[src/rtl/icache_if.sv]
// Datapath-fetch and memory-fill signals of the instruction cache, bundled for port use.
// The cache takes the slave side; the datapath/memory environment takes the master side.
interface icache_if;
    logic        imemREN;
    logic [31:0] imemaddr;
    logic        flush;
    logic        ihit;
    logic [31:0] imemload;
    logic        iREN;
    logic [31:0] iaddr;
    logic        iwait;
    logic [31:0] iload;
    logic [31:0] hit_count;
    logic [31:0] miss_count;

    modport slave (
        input  imemREN, imemaddr, flush, iwait, iload,
        output ihit, imemload, iREN, iaddr, hit_count, miss_count
    );

    modport master (
        output imemREN, imemaddr, flush, iwait, iload,
        input  ihit, imemload, iREN, iaddr, hit_count, miss_count
    );
endinterface

[src/rtl/icache.sv]
// Direct-mapped, one-word-per-frame instruction cache with zero-latency hits
// and a two-state (IDLE/FETCH) miss handler that fills from memory.
module icache #(
    parameter int SETS  = 16,
    parameter int IDX_W = 4
) (
    input logic     CLK,
    input logic     RST,
    icache_if.slave bus
);
    localparam int TAG_W = 32 - IDX_W - 2;

    typedef enum logic {IDLE, FETCH} state_t;

    state_t             state;
    logic [SETS-1:0]    valid;
    logic [TAG_W-1:0]   tags [SETS];
    logic [31:0]        data [SETS];
    logic [31:0]        miss_addr;
    logic               iren;
    logic [31:0]        hit_count;
    logic [31:0]        miss_count;

    logic [IDX_W-1:0]   idx;
    logic [TAG_W-1:0]   tag;
    logic [IDX_W-1:0]   miss_idx;
    logic               hit;
    logic               fill;

    assign idx      = bus.imemaddr[IDX_W+1:2];
    assign tag      = bus.imemaddr[31:IDX_W+2];
    assign miss_idx = miss_addr[IDX_W+1:2];

    assign hit  = (state == IDLE) && bus.imemREN && valid[idx]
                  && (tags[idx] == tag) && !bus.flush;
    // A flush in the completing cycle wins over the returning data.
    assign fill = (state == FETCH) && !bus.flush && !bus.iwait;

    assign bus.ihit       = hit;
    assign bus.imemload   = hit ? data[idx] : 32'd0;
    assign bus.iREN       = iren;
    assign bus.iaddr      = iren ? miss_addr : 32'd0;
    assign bus.hit_count  = hit_count;
    assign bus.miss_count = miss_count;

    always_ff @(posedge CLK or posedge RST) begin
        if (RST) begin
            state      <= IDLE;
            valid      <= '0;
            miss_addr  <= 32'd0;
            iren       <= 1'b0;
            hit_count  <= 32'd0;
            miss_count <= 32'd0;
        end else begin
            if (hit)
                hit_count <= hit_count + 32'd1;
            case (state)
                IDLE: begin
                    if (bus.flush) begin
                        valid <= '0;
                    end else if (bus.imemREN && !hit) begin
                        state     <= FETCH;
                        miss_addr <= bus.imemaddr;
                        iren      <= 1'b1;
                    end
                end
                FETCH: begin
                    if (bus.flush) begin
                        valid <= '0;
                        state <= IDLE;
                        iren  <= 1'b0;
                    end else if (!bus.iwait) begin
                        valid[miss_idx] <= 1'b1;
                        state           <= IDLE;
                        iren            <= 1'b0;
                        miss_count      <= miss_count + 32'd1;
                    end
                end
                default: begin
                    state <= IDLE;
                    iren  <= 1'b0;
                end
            endcase
        end
    end

    // Frame payload is not reset; the valid bits alone qualify it.
    always_ff @(posedge CLK) begin
        if (fill) begin
            tags[miss_idx] <= miss_addr[31:IDX_W+2];
            data[miss_idx] <= bus.iload;
        end
    end
endmodule

[src/flat_wrapper.sv]
// flat-port wrapper written by rule: the top's interface ports become plain ports
module icache_flat 
#(
    parameter int SETS  = 16,
    parameter int IDX_W = 4
)
  (CLK, RST, bus_imemREN, bus_imemaddr, bus_flush, bus_iwait, bus_iload, bus_ihit, bus_imemload, bus_iREN, bus_iaddr, bus_hit_count, bus_miss_count);
  icache_if bus_i ();
  input logic CLK;
  input logic RST;
  input wire logic [$bits(bus_i.imemREN)-1:0] bus_imemREN;
  input wire logic [$bits(bus_i.imemaddr)-1:0] bus_imemaddr;
  input wire logic [$bits(bus_i.flush)-1:0] bus_flush;
  input wire logic [$bits(bus_i.iwait)-1:0] bus_iwait;
  input wire logic [$bits(bus_i.iload)-1:0] bus_iload;
  output wire logic [$bits(bus_i.ihit)-1:0] bus_ihit;
  output wire logic [$bits(bus_i.imemload)-1:0] bus_imemload;
  output wire logic [$bits(bus_i.iREN)-1:0] bus_iREN;
  output wire logic [$bits(bus_i.iaddr)-1:0] bus_iaddr;
  output wire logic [$bits(bus_i.hit_count)-1:0] bus_hit_count;
  output wire logic [$bits(bus_i.miss_count)-1:0] bus_miss_count;
  assign bus_i.imemREN = bus_imemREN;
  assign bus_i.imemaddr = bus_imemaddr;
  assign bus_i.flush = bus_flush;
  assign bus_i.iwait = bus_iwait;
  assign bus_i.iload = bus_iload;
  assign bus_ihit = bus_i.ihit;
  assign bus_imemload = bus_i.imemload;
  assign bus_iREN = bus_i.iREN;
  assign bus_iaddr = bus_i.iaddr;
  assign bus_hit_count = bus_i.hit_count;
  assign bus_miss_count = bus_i.miss_count;
  icache #(.SETS(SETS), .IDX_W(IDX_W)) u_core (.CLK(CLK), .RST(RST), .bus(bus_i));
endmodule
[config.mk]
export PLATFORM = asap7
export DESIGN_NAME = icache_flat
export DESIGN_NICKNAME = d
export VERILOG_FILES = /design/src/rtl/icache_if.sv /design/src/rtl/icache.sv /design/src/flat_wrapper.sv
export SDC_FILE = /design/constraint.sdc
export NUM_CORES = 1
export LEC_CHECK = 0
export BUFFER_PORTS_ARGS = -buffer_cell BUFx3_ASAP7_75t_R
export CORE_MARGIN = 1.5
export CORE_UTILIZATION = 30
export CORNER = BC
export CTS_BUF_LIST = BUFx16f_ASAP7_75t_R
export CTS_CLUSTER_DIAMETER = 20
export CTS_CLUSTER_SIZE = 14
export DETAILED_ROUTE_END_ITERATION = 8
export HOLD_SLACK_MARGIN = 5.0
export PLACE_DENSITY = 0.49
export SLEW_MARGIN = 20
export SYNTH_ARGS = -nofsm -noshare
export SYNTH_HDL_FRONTEND = slang
export SYNTH_SLANG_ARGS = --single-unit
[constraint.sdc]
# times in ps, capacitances in fF
create_clock -name CLK -period 1140 [get_ports CLK]
set_clock_uncertainty 5 [all_clocks]
set_input_delay 228 -clock CLK [delete_from_list [all_inputs] [get_ports CLK]]
set_output_delay 228 -clock CLK [all_outputs]
set_load 5 [all_outputs]
==> results of run 1 <==
==> Yosys cell counts, drive strengths merged (3+ instances only) <==
cell and instances:
AOI21 99, AND3 219, OR5 17, OR4 34
OA33 3, AOI221 4, XOR2 4, AO21 640
AND2 241, OA21 412, AOI211 4, OR2 29
NAND3 5, BUF 516, OR3 237, OA211 425
DFFHQN 928, OAI21 34, DFFASRHQN 114, INV 528
AND4 8, AO33 13, NAND2 742, AO32 4
AO211 6, NOR2 342, XNOR2 57
==> cell type report <==
class / instances / share of cell area, %
multi-input cells: 3590 / 45.8
flip-flops and latches: 1042 / 41.5
clock buffers: 85 / 3.60
repair buffers: 269 / 3.27
inverters: 528 / 3.07
well taps: 453 / 1.75
tie cells: 114 / 0.659
clock inverters: 32 / 0.349
==> path summary, 6_finish.rpt <==
check                                    start                        end  slack, ps  depth (start not counted)
max                            bus_imemaddr[2]            bus_imemload[4]        131                         14
min                          u_core.tags[3][6]          u_core.tags[3][6]         30                          1
max reg2reg                u_core.tags[11][17]   u_core.bus.hit_count[27]        668                         11
min reg2reg                  u_core.tags[3][6]          u_core.tags[3][6]         30                          1
max in group asynchronous                  RST        u_core.miss_addr[8]        845                          3
min in group asynchronous                  RST  u_core.bus.miss_count[10]        164                          2
==> sequential cells by signal, indices dropped and copies added, names as in the netlist <==
name                   count
u_core.bus.miss_count     32
u_core.valid              16
u_core.bus.iREN            1
u_core.miss_addr          32
u_core.tags              416
u_core.data              512
u_core.bus.hit_count      32
u_core.state               1
==> metal layers <==
metal	GRT usage (%)	wire (µm)
M2	21.9	8960
M3	17.6	9790
M4	1.60	1410
M5	1.52	464
M6	0	0
M7	0	0
==> placed cells by master (no fill, tap or decap), types with 5 or more instances in the layout <==
| cell type | instances |
|---|---|
| INVx1 | 549 |
| TIEHIx1 | 114 |
| DFFASRHQNx1 | 114 |
| AO211x2 | 6 |
| NOR2x1 | 335 |
| AO21x1 | 640 |
| NOR2x2 | 7 |
| OR4x1 | 30 |
| AO33x2 | 13 |
| OR5x1 | 17 |
| OA211x2 | 425 |
| OAI21x1 | 34 |
| DFFHQNx1 | 928 |
| BUFx3 | 256 |
| BUFx16f | 87 |
| OR3x1 | 229 |
| NAND3x1 | 5 |
| AOI21x1 | 99 |
| XNOR2x2 | 54 |
| AND3x1 | 217 |
| NAND2x1 | 738 |
| OA21x2 | 412 |
| AND4x1 | 8 |
| OR3x4 | 6 |
| OR2x2 | 29 |
| BUFx6f | 8 |
| AND2x2 | 241 |
==> power groups by stage <==
| stage | Clock, W | Combinational, W | Sequential [W] |
|---|---|---|---|
| floorplan | 0 | 0.000848 | 0.00209 |
| global placement | 0 | 0.000933 | 0.00212 |
| detailed placement | 0 | 0.000935 | 0.00212 |
| CTS | 0.00126 | 0.000942 | 0.00209 |
| global route | 0.00130 | 0.000989 | 0.00210 |
| finish | 0.00125 | 0.000942 | 0.00208 |
==> kinds of logic (layout without fill, tap and decap cells) <==
| kind of cell | count (synthesis) | in the layout | share of synthesized area, % |
|---|---|---|---|
| AOI/OAI and AO/OA | 1653 | 1653 | 23.6 |
| and+or+nand+nor | 1876 | 1876 | 23.0 |
| buffers and inverters | 1044 | 914 | 8.42 |
| xor gates and xnor gates | 61 | 61 | 1.36 |
| other | 1 | 114 | 0.00607 |
| DFF | 1042 | 1042 | 43.5 |
==> through the flow <==
stage          hold WS (ps)  util (%)  area (µm²)  setup slack [ps]  power [W]
3_5_place_dp           30.1      30.3         726               174    0.00306
5_1_grt                31.7      31.6         757               119    0.00439
6_report               30.3      31.6         757               131    0.00427
2_1_floorplan          29.0         -         726               355    0.00294
4_1_cts                30.4      31.6         756               161    0.00429
3_3_place_gp           29.9      30.3         726               165    0.00306
==> results.sh, run 1 <==
export IMPL_required_ps=907
export IMPL_critPathLaunchType="input port"
export IMPL_drc=0
export IMPL_layout_cells_non_filler=6113
export IMPL_drt_antenna_violating_nets=0
export IMPL_vias=50600
export IMPL_min_period_ps=1009
export IMPL_root_buffer="BUFx16f"
export IMPL_hold_viol=0
export IMPL_worstPathMaxFanout=70
export IMPL_multi_input_area_um2=347
export IMPL_grt_pass1_wl_mm=28.9
export IMPL_yosysWarnings=1
export IMPL_place_inst=5994
export IMPL_ys_seq_elements=1042
export IMPL_die_w_um=52.0
export IMPL_end_kind="output port"
export IMPL_grt_start_max_net_pins=136
export IMPL_seq_area_um2=314
export IMPL_crit_type="input port to output port"
export IMPL_rsz0062_at_grt="no"
export IMPL_netlist_area_um2=721
export IMPL_p_leak_nw=491
export IMPL_grt_total_usage_pct=8.77
export IMPL_drtPass1Iterations=4
export IMPL_crit_path_max_incr_delay_ps=81
export IMPL_cap_viol_max_count=0
export IMPL_rows=181
export IMPL_cts_htree_levels=3
export IMPL_drive_gt1_share_pct=27.9
export IMPL_ir_worst_vdd_mv=3.17
export IMPL_post_cts_setup_buffers=0
export IMPL_clock_latency_ps=79
export IMPL_wl_mm=20.6
export IMPL_cts_tree="done"
export IMPL_grt_pass1_vias=43400
export IMPL_gp_congestion=0.545
export IMPL_diodes=0
export IMPL_max_slew_worst_pin_slew_ps=272
export IMPL_clk_pin_slew_worst_paths_ps=11
export IMPL_core_um2=2390
export IMPL_synthTopCellsByArea="DFFHQNx1, NAND2x1, AO21x1"
export IMPL_pwr_share_comb_pct=22.0
export IMPL_pwr_share_clk_pct=29.2
export IMPL_area_growth_pct=4.99
export IMPL_internal_power_w=0.00307
export IMPL_io_pins=199
export IMPL_cts_hold_buffers=0
export IMPL_seqPwrFrac_pct=48.8
export IMPL_synth_top_area_cell="DFFHQNx1"
export IMPL_clock_sinks=1042
export IMPL_vias_per_cell=8.28
export IMPL_drv_slew=0
export IMPL_finalSetupViolCount=0
export IMPL_hold_path_class="register to register"
export IMPL_die_area_um2=2710
export IMPL_slew_headroom_pct=14.9
export IMPL_dieHeight_um=52.0
export IMPL_switching_share_pct=28.2
export IMPL_grt_overflow_total=0
export IMPL_tns_ps=0
export IMPL_power_switching_w=0.00120
export IMPL_post_cts_resized=0
export IMPL_syn_instance_count=5677
export IMPL_syn_avg_cell_area_um2=0.127
export IMPL_cts_buffers=84
export IMPL_cp_slowest_cell="INVx3"
export IMPL_path_buf_inv=6
export IMPL_status="complete, no violations"
export IMPL_yosysSeqAreaShare_pct=43.5
export IMPL_initial_core_util_pct=30.1
export IMPL_routedWlPerCell_um=3.37
export IMPL_synth_cell_type_count=39
export IMPL_yosys_area_top_type_share_pct=37.5
export IMPL_fin_crit_sh_pct=88.5
export IMPL_worstPathArrival_ps=776
export IMPL_cts_path_max_buffers=3
export IMPL_synth_top_flop_cell="DFFHQNx1"
export IMPL_max_freq_ghz=0.991
export IMPL_final_nets=5698
export IMPL_n_fill_cell=10900
export IMPL_dp_hpwl_mm=11.8
export IMPL_async_flop_share_pct=10.9
export IMPL_crit_chain="BUFx12, INVx3, BUFx3, NAND2x1, AO33x2, OA21x2, OA21x2, OR5x1, OR4x1, OR4x2, INVx1, BUFx3, OA21x2, BUFx3"
export IMPL_path_delay_family="buffers and inverters"
export IMPL_powerDensity_nw_per_um2=5650
export IMPL_portBuffers=198
export IMPL_drtIter0Drc=1034
No activity file was read; power rests on OpenSTA's default activity.
==> run 2: changes to the inputs <==
--- a/config.mk
+++ b/config.mk
@@ -9,7 +9,7 @@
 export CORE_MARGIN = 1.5
 export CORE_UTILIZATION = 30
 export CORNER = BC
-export CTS_BUF_LIST = BUFx16f_ASAP7_75t_R
+export CTS_BUF_LIST = BUFx4_ASAP7_75t_R BUFx8_ASAP7_75t_R BUFx16f_ASAP7_75t_R
 export CTS_CLUSTER_DIAMETER = 20
 export CTS_CLUSTER_SIZE = 14
 export DETAILED_ROUTE_END_ITERATION = 8
==> run 2 against run 1 <==
  * The flow now finishes with violations (max-slew violations)
  * Clock-buffer cell count is 26 higher
  * Core utilization increased by 0.063 points
  * Via count about the same
  * Register-to-register slack gained 3 ps
  * Global-route usage about the same
  * Non-clock buffer count is the same
  * Power grew 1.1%
  * Maximum frequency is 3.5% lower
  * Final cell count is the same
  * Critical path depth shrank 1
  * Critical path type unchanged
  * Largest power group unchanged
==> results.sh, run 2 (synthesis gave the netlist of run 1 again) <==
export IMPL_place_inst=5994
export IMPL_vias=50600
export IMPL_dieHeight_um=52.0
export IMPL_n_fill_cell=10800
export IMPL_route_m3_wl_mm=9.80
export IMPL_cts_tree="done"
export IMPL_status="complete, but fails checks"
export IMPL_crit_type="input port to output port"
export IMPL_hold_viol=0
export IMPL_violations="max-slew violations"
export IMPL_final_nets=5698
export IMPL_io_pins=199
export IMPL_slew_headroom_pct=-12.0
export IMPL_use_m3_pct=17.6
export IMPL_wl_mm=20.6
export IMPL_post_cts_setup_buffers=0
export IMPL_multi_input_area_um2=347
export IMPL_finalSetupViolCount=0
export IMPL_routedWlPerCell_um=3.37
export IMPL_max_freq_ghz=0.957
export IMPL_cts_buffers=84
export IMPL_worstPathArrival_ps=812
export IMPL_initial_core_util_pct=30.1
export IMPL_p_leak_nw=492
export IMPL_clock_latency_ps=77
export IMPL_final_cell_mix="DFFHQNx1, NAND2x1, AO21x1, INVx1, OA211x2"
export IMPL_use_m4_pct=1.59
export IMPL_wl_m2_mm=8.94
export IMPL_gp_congestion=0.545
export IMPL_grt_total_usage_pct=8.77
export IMPL_clock_sinks=1042
export IMPL_drv_slew=32
export IMPL_busiest_layer="M2"
export IMPL_final_common_cell="DFFHQNx1"
export IMPL_end_kind="output port"
export IMPL_vias_per_cell=8.28
export IMPL_root_buffer="BUFx16f"
export IMPL_rows=181
export IMPL_post_cts_resized=0
export IMPL_rsz0062_at_grt="no"
export IMPL_grt_pass1_vias=43400
export IMPL_cts_path_max_buffers=3
export IMPL_crit_path_max_incr_delay_ps=88
export IMPL_die_area_um2=2710
export IMPL_max_slew_worst_pin_slew_ps=358
export IMPL_diodes=0
export IMPL_cap_viol_max_count=0
export IMPL_dp_hpwl_mm=11.8
export IMPL_drt_antenna_violating_nets=0
export IMPL_min_period_ps=1045
export IMPL_drtIter0Drc=1051
export IMPL_seq_area_um2=314
export IMPL_core_um2=2390
export IMPL_area_growth_pct=5.20
export IMPL_layout_cells_non_filler=6113
export IMPL_tns_ps=0
export IMPL_clk_pin_slew_worst_paths_ps=11
export IMPL_m2_usage_pct=21.9
export IMPL_required_ps=907
export IMPL_grt_pass1_wl_mm=28.9
export IMPL_grt_overflow_total=0
export IMPL_top_regs="u_core.data x512, u_core.tags x416"
export IMPL_worstPathMaxFanout=111
export IMPL_crit_chain="BUFx8, INVx3, AND2x2, AO33x2, OA211x2, OR4x1, OR4x1, OR5x1, OR4x2, INVx1, BUFx3, OA21x2, BUFx3"
export IMPL_ir_worst_vdd_mv=3.17
export IMPL_drtPass1Iterations=5
export IMPL_critPathLaunchType="input port"
export IMPL_die_w_um=52.0
export IMPL_hold_path_class="register to register"
export IMPL_drive_gt1_share_pct=28.4
export IMPL_largest_register="u_core.data"
export IMPL_cts_hold_buffers=0
export IMPL_largest_register_ffs=512
export IMPL_wl_m4_mm=1.41
export IMPL_cp_slowest_cell="INVx3"
export IMPL_grt_start_max_net_pins=136
export IMPL_powerDensity_nw_per_um2=5700
export IMPL_portBuffers=198
export IMPL_drc=0
export IMPL_fin_crit_sh_pct=91.7
export IMPL_cts_htree_levels=3
[run 2: cell types whose count changed in the layout (fill, tap and decap cells not counted), sizes merged]
| cell | change |
|---|---|
| BUF | +26 |
| INV | -26 |
[run 2: power breakdown]
group          switching, W  internal, W  leakage [nW]
Sequential         0.000212      0.00187           149
Combinational      0.000435     0.000507           313
Clock              0.000556     0.000737          30.6
Total               0.00120      0.00312           492
[run 2: critical path: cells and delay by family]
kind / cells / cell delay, ps
buffers and inverters: 5 / 184
AO/OA/AOI/OAI: 3 / 91
AND/OR/NAND/NOR: 5 / 199
[run 2: layer usage]
layer,share of wire (%),vias up
M7,0,-
M5,2.2,2
M3,48,2468
M4,6.9,298
M1,-,18600
M2,43,29300
M6,0.015,0
[run 2: stage by stage]
stage	util, %	hold slack, ps	power, W	cell area [µm²]	worst slack (ps)
final	31.7	30.3	0.00432	758	94.5
after global routing	31.7	31.5	0.00444	758	119
after CTS	31.7	30.4	0.00434	758	161
after detailed placement	30.3	30.1	0.00306	726	174
after global placement	30.3	29.9	0.00306	726	165
after floorplan	-	29.0	0.00294	726	355
[run 2: path summary, 6_finish.rpt]
check	slack, ps	startpoint	to	cells past startpoint
max	95	bus_imemaddr[3]	bus_imemload[4]	13
min	30	u_core.tags[3][6]	u_core.tags[3][6]	1
max reg2reg	671	u_core.tags[6][14]	u_core.bus.hit_count[27]	11
min reg2reg	30	u_core.tags[3][6]	u_core.tags[3][6]	1
max in group asynchronous	846	RST	u_core.miss_addr[19]	3
min in group asynchronous	162	RST	u_core.bus.miss_count[10]	2
[run 2: final cells by class]
class	count	area share, %
tie cells	114	0.658
inverters	528	3.06
repair buffers	269	3.26
multi-input cells	3590	45.7
well taps	453	1.74
clock buffers	111	3.95
clock inverters	6	0.198
flip-flops and latches	1042	41.4
